`src/rtl/fft_pair_seq.sv`:
```
// Radix-2 DIT butterfly address sequencer: streams (a, b, twiddle, stage) tuples
// over a valid/ready port for one stage or all LOG2 stages of a SAMPLES-point FFT.

module fft_pair_addr #(
  parameter int SAMPLES = 8,
  parameter int LOG2    = $clog2(SAMPLES)
) (
  input  logic [LOG2-2:0] p_i,
  input  logic [LOG2-1:0] s_i,
  output logic [LOG2-1:0] a_o,
  output logic [LOG2-1:0] b_o,
  output logic [LOG2-2:0] tw_o
);
  logic [LOG2-1:0] p_ext, mask, j, g, tw_full;
  logic [31:0]     tw_sh;

  always_comb begin
    p_ext   = {1'b0, p_i};
    mask    = (LOG2'(1) << s_i) - LOG2'(1);
    j       = p_ext & mask;
    g       = p_ext >> s_i;
    a_o     = (g << (s_i + LOG2'(1))) | j;
    b_o     = a_o + (LOG2'(1) << s_i);
    // j * (SAMPLES >> (s+1)) is a left shift by LOG2-1-s; s is always a legal stage here
    tw_sh   = 32'(LOG2 - 1) - 32'(s_i);
    tw_full = j << tw_sh;
    tw_o    = tw_full[LOG2-2:0];
  end
endmodule

module fft_pair_seq #(
  parameter int SAMPLES = 8,
  parameter int LOG2    = $clog2(SAMPLES)
) (
  input  logic            clk_i,
  input  logic            reset_i,
  input  logic            start_i,
  input  logic            all_stages_i,
  input  logic [LOG2-1:0] stage_in_i,
  input  logic            out_ready_i,
  output logic            out_valid_o,
  output logic [LOG2-1:0] addr_a_o,
  output logic [LOG2-1:0] addr_b_o,
  output logic [LOG2-2:0] twiddle_o,
  output logic [LOG2-1:0] stage_o,
  output logic            last_in_stage_o,
  output logic            busy_o,
  output logic            done_o,
  output logic            err_o
);
  localparam int HALF = SAMPLES / 2;

  typedef enum logic [1:0] {IDLE, RUN, DONE} state_t;

  typedef struct packed {
    logic [LOG2-1:0] a;
    logic [LOG2-1:0] b;
    logic [LOG2-2:0] tw;
    logic [LOG2-1:0] stage;
    logic            last;
  } bfly_t;

  state_t          state_q, state_d;
  logic [LOG2-2:0] p_q, p_d;
  logic [LOG2-1:0] s_q, s_d;
  logic            all_q, all_d;
  logic            err_q, err_d;
  bfly_t           bfly_q, bfly_d;

  logic [LOG2-1:0] nxt_a, nxt_b;
  logic [LOG2-2:0] nxt_tw;
  logic            p_last;

  assign p_last = (p_q == (LOG2-1)'(HALF - 1));

  // Fields are computed from the next-state counters so the output register
  // always holds the butterfly for the pair counter it is about to present.
  fft_pair_addr #(.SAMPLES(SAMPLES), .LOG2(LOG2)) u_addr (
    .p_i  (p_d),
    .s_i  (s_d),
    .a_o  (nxt_a),
    .b_o  (nxt_b),
    .tw_o (nxt_tw)
  );

  always_comb begin
    state_d = state_q;
    p_d     = p_q;
    s_d     = s_q;
    all_d   = all_q;
    err_d   = 1'b0;
    unique case (state_q)
      IDLE: begin
        if (start_i) begin
          if (!all_stages_i && (32'(stage_in_i) >= 32'(LOG2))) begin
            err_d = 1'b1;
          end else begin
            state_d = RUN;
            p_d     = '0;
            s_d     = all_stages_i ? '0 : stage_in_i;
            all_d   = all_stages_i;
          end
        end
      end
      RUN: begin
        if (out_ready_i) begin
          if (p_last) begin
            p_d = '0;
            if (all_q && (s_q != LOG2'(LOG2 - 1))) s_d = s_q + LOG2'(1);
            else                                   state_d = DONE;
          end else begin
            p_d = p_q + (LOG2-1)'(1);
          end
        end
      end
      DONE:    state_d = IDLE;
      default: state_d = IDLE;
    endcase

    bfly_d = '0;
    if (state_d == RUN) begin
      bfly_d.a     = nxt_a;
      bfly_d.b     = nxt_b;
      bfly_d.tw    = nxt_tw;
      bfly_d.stage = s_d;
      bfly_d.last  = (p_d == (LOG2-1)'(HALF - 1));
    end
  end

  always_ff @(posedge clk_i) begin
    if (reset_i) begin
      state_q <= IDLE;
      p_q     <= '0;
      s_q     <= '0;
      all_q   <= 1'b0;
      err_q   <= 1'b0;
      bfly_q  <= '0;
    end else begin
      state_q <= state_d;
      p_q     <= p_d;
      s_q     <= s_d;
      all_q   <= all_d;
      err_q   <= err_d;
      bfly_q  <= bfly_d;
    end
  end

  assign out_valid_o     = (state_q == RUN);
  assign busy_o          = (state_q == RUN);
  assign done_o          = (state_q == DONE);
  assign err_o           = err_q;
  assign addr_a_o        = bfly_q.a;
  assign addr_b_o        = bfly_q.b;
  assign twiddle_o       = bfly_q.tw;
  assign stage_o         = bfly_q.stage;
  assign last_in_stage_o = bfly_q.last;
endmodule

```
`config.mk`:
```
export PLATFORM = ihp-sg13g2
export DESIGN_NAME = fft_pair_seq
export DESIGN_NICKNAME = d
export VERILOG_FILES = /design/src/rtl/fft_pair_seq.sv
export SDC_FILE = /design/constraint.sdc
export NUM_CORES = 1
export LEC_CHECK = 0
export ABC_AREA = 1
export BUFFER_PORTS_ARGS = -buffer_cell sg13g2_buf_2
export CORE_UTILIZATION = 45
export CTS_BUF_LIST = sg13g2_buf_4 sg13g2_buf_8 sg13g2_buf_16
export CTS_CLUSTER_DIAMETER = 200
export DETAILED_ROUTE_END_ITERATION = 8
export HOLD_SLACK_MARGIN = 0.05
export PLACE_DENSITY = 0.68
export SLEW_MARGIN = 25
export SYNTH_ARGS = -nofsm -noshare
export SYNTH_HDL_FRONTEND = slang
export SYNTH_SLANG_ARGS = --single-unit
export TNS_END_PERCENT = 20
```
`constraint.sdc`:
```
create_clock -name clk_i -period 1.72 [get_ports clk_i]
set_input_delay 0.344 -clock clk_i [delete_from_list [all_inputs] [get_ports clk_i]]
set_output_delay 0.344 -clock clk_i [all_outputs]
set_load 0.005 [all_outputs]
```
### Word-level counts from Yosys, hierarchy flattened

Cells that the tools add are included.

| storage, ports and cells | value |
|---|---|
| bits in registers | 21 |
| output and inout bits | 16 |
| logic and storage cells | 59 |
| bits of input ports | 8 |

| operators by class | value |
|---|---|
| magnitude comparators | 1 |
| bitwise operators | 6 |
| add/subtract/negate cells | 6 |
| reduce and logical (&&, ||, !) cells | 7 |
| shift operators | 4 |
| mux-type cells | 19 |
| equality and inequality tests | 6 |

Operators by type and width:

| cell | count |
|---|---|
| left shift 3 x 32 -> 2 bit | 1 |
| two-way mux 2 bit | 9 |
| two-way mux 3 bit | 6 |
| case mux 2 bit (2 select lines) | 2 |
| adder 3 x 1 -> 3 bit, second input constant | 2 |
| == test 2 bit, second input constant | 3 |
| case mux 3 bit (2 select lines) | 1 |
| == test 2 x 1 -> 1 bit, second input constant | 2 |
| inverter 1 bit | 4 |
| subtractor 2 x 3 -> 4 bit, first input constant | 1 |
| adder 3 bit | 1 |
| bitwise AND 2 x 3 -> 3 bit | 1 |
| >= comparator 3 x 2 -> 1 bit, second input constant | 1 |
| != test 3 x 2 -> 1 bit, second input constant | 1 |
| bitwise OR 3 bit | 1 |
| AND reduction 3 bit | 1 |
| OR reduction 3 bit | 1 |
| left shift 1 x 3 -> 3 bit, first input constant | 1 |
| left shift 3 x 3 -> 3 bit | 1 |
| >> shifter 2 x 3 -> 3 bit | 1 |
| subtractor 3 x 2 -> 3 bit, second input constant | 1 |
| adder 2 x 1 -> 2 bit, second input constant | 1 |
| logical AND 1 bit | 2 |
| logical NOT 2 bit | 1 |
| 3 further kinds | 3 |

### Depth between registers and ports, before layout

Gate-level depths: netlist of run 1.

| depth | value |
|---|---|
| depth in word-level cells | 11 |
| mapped depth | 12 |
| depth with buffers taken out | 12 |

### Modules after synthesis

Synthesis of run 1 repeated with hierarchy kept, for this count alone.

| unflattened totals | value |
|---|---|
| cells, all modules | 127 |
| area, all modules | 1912.4 um^2 |

Modules (own cells, without submodules):

| module | instances | cells each | area each (um^2) | seq. area each (um^2) |
|---|---|---|---|---|
| fft_pair_seq | 1 | 108 | 1758.2 | 1028.8 |
| fft_pair_addr | 1 | 19 | 154.2 | 0.0 |

### Worst setup path before layout of run 1

No wires, ideal clock.

| path | value |
|---|---|
| path kind | input to register |
| start point | input port out_ready_i |
| end point | register bfly_q, in the netlist addr_b_o[1] |
| path buffers | 0 |
| arrival time | 1.046 ns |
| library setup time | 0.118 ns |
| path slack | 0.556 ns |
| data required time | 1.602 ns |
| cell stages on the path | 12 |
| path through | nand2_2 nor2b_2 nand2_2 a21oi_2 nor2_1 inv_1 nand2_1 nor2_2 nand2_2 nand2_2 nand2_2 nand2_1 |

| between the ends | value |
|---|---|
| longest elaborated chain between the ends | 7 |
| elaborated cells between the ends (all ways) | 17 |
| those cells by class | 3 x add/sub; 1 x eq/ne; 3 x shift; 6 x mux; 3 x bitwise; 1 x reduce/logical |

Ends and longest elaborated chain:

| item | RTL line | text |
|---|---|---|
| start: declaration | 40 | `input logic out_ready_i,` |
| parallel branches: the longest is 7 deep, another holds adder 3 x 1 -> 3 bit | - |  |
| end signal: assignment | 144 | `bfly_q <= bfly_d;` |
| end: declaration | 68 | `bfly_t bfly_q, bfly_d;` |

Several ways; the timed one is not identified.
A chain may end at the register's enable or synchronous reset.

### Worst setup path in the final report of run 1

| path | value |
|---|---|
| start point | input port all_stages_i |
| end point | register bfly_q, in the netlist addr_b_o[1] |

| between the ends | value |
|---|---|
| longest elaborated chain between the ends | 10 |
| elaborated cells between the ends (all ways) | 23 |
| those cells by class | 3 x add/sub; 1 x eq/ne; 3 x shift; 10 x mux; 3 x bitwise; 3 x reduce/logical |

Ends and longest elaborated chain:

| item | RTL line | text |
|---|---|---|
| start: declaration | 38 | `input logic all_stages_i,` |
| parallel branches: the longest is 10 deep, another holds adder 3 x 1 -> 3 bit | - |  |

Several ways; the timed one is not identified.

==> results of run 1 <==
## state kept, by name, indices dropped and copies added, names as in the netlist
register and cells:
s_q 3, all_q 1, p_q 2, last_in_stage_o 1
addr_a_o 3, addr_b_o 3, stage_o 3, twiddle_o 2
state_q 2, err_o 1
## layout make-up
type	count	area, um^2	area share, %
clock buffers	5	72.6	2.93
clock inverters	3	16.3	0.658
inverters	19	118	4.75
multi-input cells	96	884	35.6
flip-flops and latches	21	1030	41.5
tie cells	21	152	6.14
repair buffers	23	209	8.41
## power breakdown
group          internal [uW]  total (uW)  switching, uW
registers                680         686           6.40
logic                   31.5        89.5           58.0
clock network            112         221            108
total                    823         996            173
## kinds of logic (layout without fill, tap and decap cells)
group / after synthesis / in the layout / share of synthesized area [%]
AND/OR/NAND/NOR: 84 / 84 / 37.2
AO/OA/AOI/OAI: 12 / 12 / 6.03
flip-flops: 21 / 21 / 50.3
buffers and inverters: 20 / 50 / 6.12
other: 1 / 21 / 0.355
## metrics by stage
step	power, uW	worst slack [ps]
2_1_floorplan	750	556
3_3_place_gp	779	336
3_5_place_dp	783	281
4_1_cts	1000	469
5_1_grt	1040	330
6_report	996	446
## synthesized netlist by cell type
cell,instances
a21o_1,1
a21oi_1,8
a21oi_2,2
and3_1,2
buf_1,1
dfrbpq_1,21
inv_1,15
inv_2,2
inv_4,2
nand2_1,21
nand2_2,11
nand2b_1,1
nand3_1,15
nand3b_1,1
nand4_1,8
nor2_1,15
nor2_2,6
nor2b_1,1
nor2b_2,2
nor3_1,1
o21ai_1,1
tiehi,1
## per-layer routing
| layer | vias up | global-route usage, % |
|---|---|---|
| Metal1 | 543 | - |
| Metal2 | 422 | 15.1 |
| Metal3 | 22 | 7.23 |
| Metal4 | 0 | 0 |
| Metal5 | - | 0 |
## worst paths after layout
path / depth (start not counted) / slack [ps] / start / end
max: 11 / 450 / all_stages_i / addr_b_o[1]
min: 2 / 320 / all_q / all_q
max reg2reg: 9 / 460 / state_q[1] / addr_b_o[1]
min reg2reg: 2 / 320 / all_q / all_q
## layout by cell type, fill, tap and decap left out
cell       n
a21o_1     1
a21oi_1    8
a21oi_2    2
and3_1     2
buf_2     23
buf_4      5
dfrbpq_1  21
inv_1     18
inv_2      2
inv_4      2
nand2_1   21
nand2_2   11
nand2b_1   1
nand3_1   15
nand3b_1   1
nand4_1    8
nor2_1    15
nor2_2     6
nor2b_1    1
nor2b_2    2
nor3_1     1
o21ai_1    1
tiehi     21
## worst min-delay path, cell delays in order (launching register included)
cell and delay, ps:
dfrbpq_1 180, inv_1 50, a21oi_1 60
==> impl_metrics.toml, run 1 <==
[synth]
syn_inst = 138
synth.avg_cell_area_um2 = 14.8
synth_largest_area_cell = "dfrbpq_1"
ys_warn_count = 1
yosys-top-cells-area = "dfrbpq_1 (50%), nand2_1 (7.5%), nand3_1 (6.7%), nand2_2 (5.9%), nor2_1 (5.3%)"
ys_ff_latch = 21
synth_area_mm2 = 0.00204
yosysSeqAreaShare_pct = 50.3
yosysTopAreaCellShare_pct = 50.3
synth.distinct_cells = 22

[placement]
place_hpwl_um = 2990
place.port_buffers = 23
dp.cells = 180
place_area_mm2 = 0.00239
gp_congestion = 0.471

[job]
maxCapViolCount = 0

[power]
power.leakage_uw = 0.120
power_density_mw_per_mm2 = 402
peakVddDrop_mv = 2.68

[clock_tree]
cts_buffers = 5
cts_num_sinks = 21
hold_buffers = 0
cts_setup_buffers = 0
clk_latency_ps = 190
htree_levels = 2
ctsResizeCount = 0
root_buffer = "buf_4"
cts_tree = "done"
clkTransAtPathRegs_ps = 50
cts_buffer_depth = 2

[timing]
setup_tns_ps = 0
finalSetupViolCount = 0
rsz0062_at_grt = "false"
relSlewSlack_pct = 88.3
skew_ps = 5.30
worst_slew_pin_slew_ps = 292
fmax_ghz = 0.785
fin_crit_ps = 1270
min_period_over_period_pct = 74.1
finalHoldViolCount = 0
hold_slack_ps = 317
drv_slew = 0
drv_fanout = 0

[outcome]
status = "finished, final reports clean"

[floorplanning]
nWellTaps = 0
core-area_mm2 = 0.00429
die_area_mm2 = 0.0105
io_pins = 24
num_rows = 17
initial_core_util_pct = 47.7
die_w_um = 102
die_h_um = 102

[setup_path]
worst-path-buf-inv = 2
crit_path_max_fanout = 5
worstPathRequired_ps = 1790
cp_slowest_stage_delay_ps = 160
crit_type = "in2reg"
cp-start-kind = "primary input"
cpLargestDelayFamily = "simple AND/OR/NAND/NOR gates"
cp_common_cell = "nand2_2"
crit_chain = "buf_2 > inv_4 > nand3_1 > nand4_1 > nor2b_2 > nand2_2 > nor2_2 > nand2_2 > nand2_2 > nand2_2 > nand2_1"
crit_path_top_delay_cell = "nand4_1"
cp_data_arrival_time_ps = 1350
end_kind = "register"

[route]
antenna_left = 0
drc = 0
dr.pass1.iters = 4
routedWlPerCell_um = 19.1
dr_wl_metal4_um = 61
vias = 987
dr_wl_metal3_um = 1440
metal2_length_um = 2090
highest_layer = "Metal4"
detail_route.vias_per_cell = 5.25
totalWireLength_um = 3590
drt_iter0_drc = 74

[global_route]
overflow = 0
grt_pass1_vias = 1004
grt_max_degree = 9
antenna_found_initial = 0
grtUsageTotal_pct = 5.32
grt_pass1_wl_um = 6060

[finish]
final_util_pct = 57.9
antenna_cells = 0
final_area_mm2 = 0.00248
stdcell_count = 188
areaGrowthSynthToFinish_pct = 21.3
drive_gt1_share_pct = 28.2
fillers = 256
finalNetCount = 195

[hold_path]
hold_path_class = "reg2reg"
Power figures use the tool's default switching activity.
==> run 2, diff against run 1 <==
PLACE_DENSITY = 0.71   (was 0.68)
clock period = 1.1 ns   (was 1.72 ns; I/O delays follow)
==> run 2 against run 1 <==
Against the previous run:
- the flow now finishes with violations (setup timing)
- critical endpoint unchanged
- worst setup slack lost 500 ps
- largest power group unchanged
- hold slack worse by 110 ps
- routed wire length grew 11%
==> impl_metrics.toml, run 2 (synthesis results as in run 1) <==
[outcome]
status = "complete, but fails checks"
failed_checks = "setup timing"

[clock_tree]
cts_num_sinks = 21
clk_latency_ps = 190
clkTransAtPathRegs_ps = 50
cts_buffer_depth = 2
cts_tree = "done"
root_buffer = "buf_4"
cts_buffers = 5
htree_levels = 2

[hold_path]
hold_start = "reset_i"
hold_end = "s_q[2]"
hold_path_class = "in2reg"
holdPathStages = 2

[setup_path]
crit_chain = "nand2_2 > nor2b_2 > buf_8 > nand2_2 > a21oi_2 > nor2_1 > inv_1 > nand2_2 > nor2_2 > nand2_2 > nand2_2 > nand2_2 > nand2_1"
crit_type = "reg2reg"
crit_path_max_fanout = 6
cp_common_cell = "nand2_2"
rrSetupSlack_ps = -60
reg2reg_from = "p_q[0]"
cp_slowest_stage_delay_ps = 190
worst-path-buf-inv = 2
end_kind = "register"
crit_cells = 13
crit_path_top_delay_cell = "dfrbpq_2"
crit_start = "p_q[0]"
cp_data_arrival_time_ps = 1230
worstReg2RegEnd = "addr_b_o[1]"
worstPathRequired_ps = 1170
cp-start-kind = "register"
reg2reg_depth = 13
cpLargestDelayFamily = "simple AND/OR/NAND/NOR gates"

[timing]
relSlewSlack_pct = 93.2
fin_crit_ps = 1160
skew_ps = 10.5
layout_setup_ws_ps = -56.7
fmax_ghz = 0.865
finalHoldViolCount = 0
worst_slew_pin_slew_ps = 171
drv_slew = 0
finalSetupViolCount = 6
min_period_over_period_pct = 105
drv_fanout = 0
rsz0062_at_grt = "true"
hold_slack_ps = 205

[route]
vias = 1131
dr_wl_metal4_um = 168
drt_iter0_drc = 133
detail_route.vias_per_cell = 5.12
dr_wl_metal3_um = 1540
dr.pass1.iters = 4
drc = 0
metal2_length_um = 2270
routedWlPerCell_um = 18.0
antenna_left = 0
totalWireLength_um = 3980

[global_route]
grt_pass1_vias = 1097
overflow = 0
grt_max_degree = 8
grtUsageTotal_pct = 5.73
grt_pass1_wl_um = 6490
antenna_found_initial = 0

[finish]
drive_gt1_share_pct = 31.2
stdcell_count = 221
areaGrowthSynthToFinish_pct = 35.7
fillers = 243
final_util_pct = 64.7
layout_common_cells = "buf_1 (28), buf_2 (27), tiehi (21)"
antenna_cells = 0
layout_commonest_cell = "buf_1"
finalNetCount = 228

[power]
power_density_mw_per_mm2 = 573
power.leakage_uw = 0.106
peakVddDrop_mv = 6.77
total_power_uw = 1590

[floorplanning]
nWellTaps = 0
core-area_mm2 = 0.00429
num_rows = 17
die_h_um = 102
die_area_mm2 = 0.0105
initial_core_util_pct = 47.7
io_pins = 24
die_w_um = 102

[placement]
place_hpwl_um = 3130
place.port_buffers = 23
dp.cells = 207
gp_congestion = 0.490

[job]
maxCapViolCount = 0
run 2: cell count changes in the layout (fill, tap and decap cells not counted), moves of 4 or more:
cell,previous run,this run
buf_2,23,27
nand2_2,11,15
dfrbpq_2,0,4
dfrbpq_1,21,17
buf_1,0,28
nand2_1,21,17
run 2: power by group:
group          total [uW]  switching (uW)  internal [uW]
Combinational         168             100           68.0
Sequential           1070            9.38           1060
Clock                 348             173            176
run 2: worst register-to-register path, stage by stage (launching register included):
cell      delay [ps]
dfrbpq_2         190
nand2_2           60
nor2b_2          100
buf_8            110
nand2_2           50
a21oi_2           60
nor2_1            50
inv_1             50
nand2_2           70
nor2_2           110
nand2_2           80
nand2_2           40
nand2_2           40
nand2_1           30
run 2: what timing repair did:
action | CTS | global route
setup buffers | 4 | 2
hold buffers | 0 | 0
pin swaps | 7 | 9
gates resized for setup | 5 | 8
endpoints found under the setup margin | 8 | 14
run 2: through the flow:
stage	TNS, ps	cell area (um^2)	worst slack [ps]
global placement	-726	2590	-104
CTS	0	2740	0.439
finish	-160	2770	-56.7
floorplan	0	2190	60.0
detailed placement	-1410	2590	-180
global route	-820	2770	-127
run 2: cell type report:
cell class | instances | area, um^2 | share of cell area (%)
clock inverters | 3 | 16.3 | 0.589
repair buffers | 56 | 472 | 17.0
flip-flops and latches | 21 | 1040 | 37.3
inverters | 19 | 120 | 4.32
multi-input cells | 96 | 905 | 32.6
clock buffers | 5 | 72.6 | 2.62
tie cells | 21 | 152 | 5.49
run 2: worst max-delay path by stage:
| stage | end | slack, ps |
|---|---|---|
| 2_1_floorplan | addr_b_o[1] | 60 |
| 3_3_place_gp | addr_b_o[1] | -100 |
| 3_5_place_dp | addr_b_o[1] | -180 |
| 4_1_cts | addr_b_o[1] | 0.4 |
| 5_1_grt | twiddle_o[1] | -130 |
| 6_report | addr_b_o[1] | -60 |
run 2: metal layers:
layer / vias up / part of all wire [%] / GRT usage [%]
Metal5: - / 0 / 0
Metal4: 0 / 4.2 / 0
Metal3: 36 / 39 / 8.05
Metal2: 488 / 57 / 16.0
Metal1: 607 / - / -
==> run 3, diff against run 2 <==
ABC_AREA = 0   (was 1)
PLACE_DENSITY = 0.69   (was 0.71)
clock period = 1.08 ns   (was 1.1 ns; I/O delays follow)
==> run 3 against run 2 <==
Against the previous run:
- the flow still finishes with violations (setup timing)
- sequential share of layout area down 0.55 points
- count of clock-buffer cells in the layout stayed put
- global-route usage up 0.40 points
- critical endpoint is now twiddle_o[1]
- clock power grew 1%
- via count fell by 4.2%
==> impl_metrics.toml, run 3 <==
[synth]
synth.avg_cell_area_um2 = 16.3
ys_ff_latch = 21
yosysSeqAreaShare_pct = 53.5
synth.distinct_cells = 27
synth_commonest_cells = "dfrbpq_1 (21), nor2_1 (13), a21oi_1 (10), inv_1 (9)"
synth.most_common_cell = "dfrbpq_1"
syn_inst = 118
yosys-top-cells-area = "dfrbpq_1 (53%), nor2_1 (4.9%), a21oi_1 (4.7%), o21ai_1 (3.8%), nand2_1 (3.0%)"
synth_area_mm2 = 0.00192
synth_largest_area_cell = "dfrbpq_1"
synth_flop_cell = "dfrbpq_1"
ys_warn_count = 1
yosysTopAreaCellShare_pct = 53.5

[global_route]
grt_max_degree = 9
metal2_usage_pct = 17.5
gr-usage-metal3_pct = 8.25
grt_use_metal4_pct = 0
overflow = 0
grt_pass1_vias = 1071
grtUsageTotal_pct = 6.14
antenna_found_initial = 0
grt_pass1_wl_um = 6570
grt_most_used_layer = "Metal2"

[placement]
dp.cells = 194
place_hpwl_um = 3010
place.port_buffers = 23
gp_congestion = 0.457

[power]
p_int_uw = 1350
switching_share_pct = 17.4
power.leakage_uw = 0.0855
switchingPower_uw = 283
p_comb_share_pct = 11.7
peakVddDrop_mv = 3.84
seq_power_share_pct = 66.8
p_clk_share_pct = 21.6
power_density_mw_per_mm2 = 580

[hold_path]
hold_path_class = "in2reg"
hold_start = "start_i"
holdPathStages = 4
hold_end = "err_o"

[timing]
skew_ps = 3.54
worst_slew_pin_slew_ps = 235
layout_setup_ws_ps = -165
drv_slew = 0
min_period_over_period_pct = 115
relSlewSlack_pct = 90.6
fmax_ghz = 0.803
fin_crit_ps = 1240
finalSetupViolCount = 16
finalHoldViolCount = 0
rsz0062_at_grt = "true"
drv_fanout = 0

[setup_path]
crit_chain = "nand4_1 > buf_2 > nor2_1 > a22oi_1 > buf_1 > buf_1 > and2_2 > or3_1 > a21oi_1"
cp_slowest_stage_delay_ps = 190
cp_common_cell = "buf_1"
reg2reg_from = "p_q[0]"
rrSetupSlack_ps = -160
worstPathRequired_ps = 1150
reg2reg_depth = 9
worst-path-buf-inv = 3
crit_path_max_fanout = 4
cp_data_arrival_time_ps = 1310
worstReg2RegEnd = "twiddle_o[1]"
crit_type = "reg2reg"
end_kind = "register"
crit_path_top_delay_cell = "dfrbpq_1"
cp-start-kind = "register"
cpLargestDelayFamily = "simple AND/OR/NAND/NOR gates"

[finish]
final_util_pct = 71.7
layout_common_cells = "buf_1 (36), buf_2 (32), tiehi (21)"
stdcell_count = 214
areaGrowthSynthToFinish_pct = 46.1
drive_gt1_share_pct = 28.5
finalNetCount = 221
layout_commonest_cell = "buf_1"
antenna_cells = 0
fillers = 194

[outcome]
status = "complete, but fails checks"
failed_checks = "setup timing"

[floorplanning]
core-area_mm2 = 0.00392
die_h_um = 100
nWellTaps = 0
io_pins = 24
die_area_mm2 = 0.0101
num_rows = 16
initial_core_util_pct = 49.1
die_w_um = 100

[clock_tree]
clkTransAtPathRegs_ps = 40
clk_latency_ps = 190
root_buffer = "buf_4"
cts_num_sinks = 21
hold_buffers = 0
cts_tree = "done"
htree_levels = 2
cts_buffers = 5
cts_buffer_depth = 2

[route]
detail_route.vias_per_cell = 5.07
metal2_length_um = 2440
dr_wl_metal3_um = 1500
drc = 0
dr.pass1.iters = 4
dr_wl_metal4_um = 171
totalWireLength_um = 4110
drt_iter0_drc = 69
antenna_left = 0
vias = 1084
routedWlPerCell_um = 19.2

[job]
maxCapViolCount = 0
[run 3: final cells by class]
class                           instances  area (um^2)  area share, %
Sequential cell                        21         1030           36.8
Multi-Input combinational cell         82          833           29.6
Timing Repair Buffer                   73          651           23.2
Tie cell                               21          152           5.42
Clock buffer                            5         72.6           2.58
Inverter                                9         50.8           1.81
Clock inverter                          3         16.3          0.581
[run 3: worst max path at each step]
stage	slack, ps	cells after the start	from	to
2_1_floorplan	-90	6	out_ready_i	addr_b_o[1]
3_3_place_gp	-200	8	stage_in_i[1]	twiddle_o[1]
3_5_place_dp	-220	8	out_ready_i	addr_a_o[1]
4_1_cts	-70	9	all_q	addr_b_o[1]
5_1_grt	-260	8	p_q[0]	addr_a_o[1]
6_report	-160	9	p_q[0]	twiddle_o[1]
[run 3: power groups by stage]
stage | sequential, uW | combinational [uW] | clock [uW]
floorplan | 1100 | 87.0 | 0
global placement | 1100 | 157 | 0
detailed placement | 1100 | 161 | 0
CTS | 1090 | 173 | 366
global route | 1090 | 212 | 396
finish | 1090 | 190 | 352
[run 3: cells by family (layout without fill, tap and decap cells)]
kind of cell           Yosys count  after routing  share of synthesized area [%]
buffers and inverters           14             90                           5.28
other                            1             21                          0.377
multiplexers                     1              1                           1.04
AO/OA/AOI/OAI                   26             26                           13.7
flip-flops                      21             21                           53.5
AND/OR/NAND/NOR                 55             55                           26.1
[run 3: worst register-to-register path, stage by stage, from the launching register on]
cell,delay (ps)
dfrbpq_1,190
nand4_1,140
buf_2,130
nor2_1,60
a22oi_1,100
buf_1,90
buf_1,80
and2_2,110
or3_1,150
a21oi_1,60
[run 3: per-layer routing]
metal | up-vias | part of all wire, %
Metal1 | 588 | -
Metal2 | 463 | 59
Metal3 | 33 | 37
Metal4 | 0 | 4.2
Metal5 | - | 0
[run 3: metrics by stage]
step / instance area [um^2] / TNS, ps / power, uW / hold slack [ps] / setup slack, ps
final: 2810 / -1450 / 1630 / 269 / -165
after global routing: 2810 / -3020 / 1700 / 265 / -257
after CTS: 2710 / -538 / 1630 / 260 / -74.8
after detailed placement: 2530 / -2830 / 1260 / 393 / -225
after global placement: 2530 / -2410 / 1260 / 392 / -202
after floorplan: 2070 / -537 / 1190 / 295 / -87.6
[run 3: what timing repair did]
action                     CTS  global route
pin swaps                    7            12
gates cloned                 0             0
resized for setup           10            16
setup endpoints to repair   17            20
setup buffers                8             4
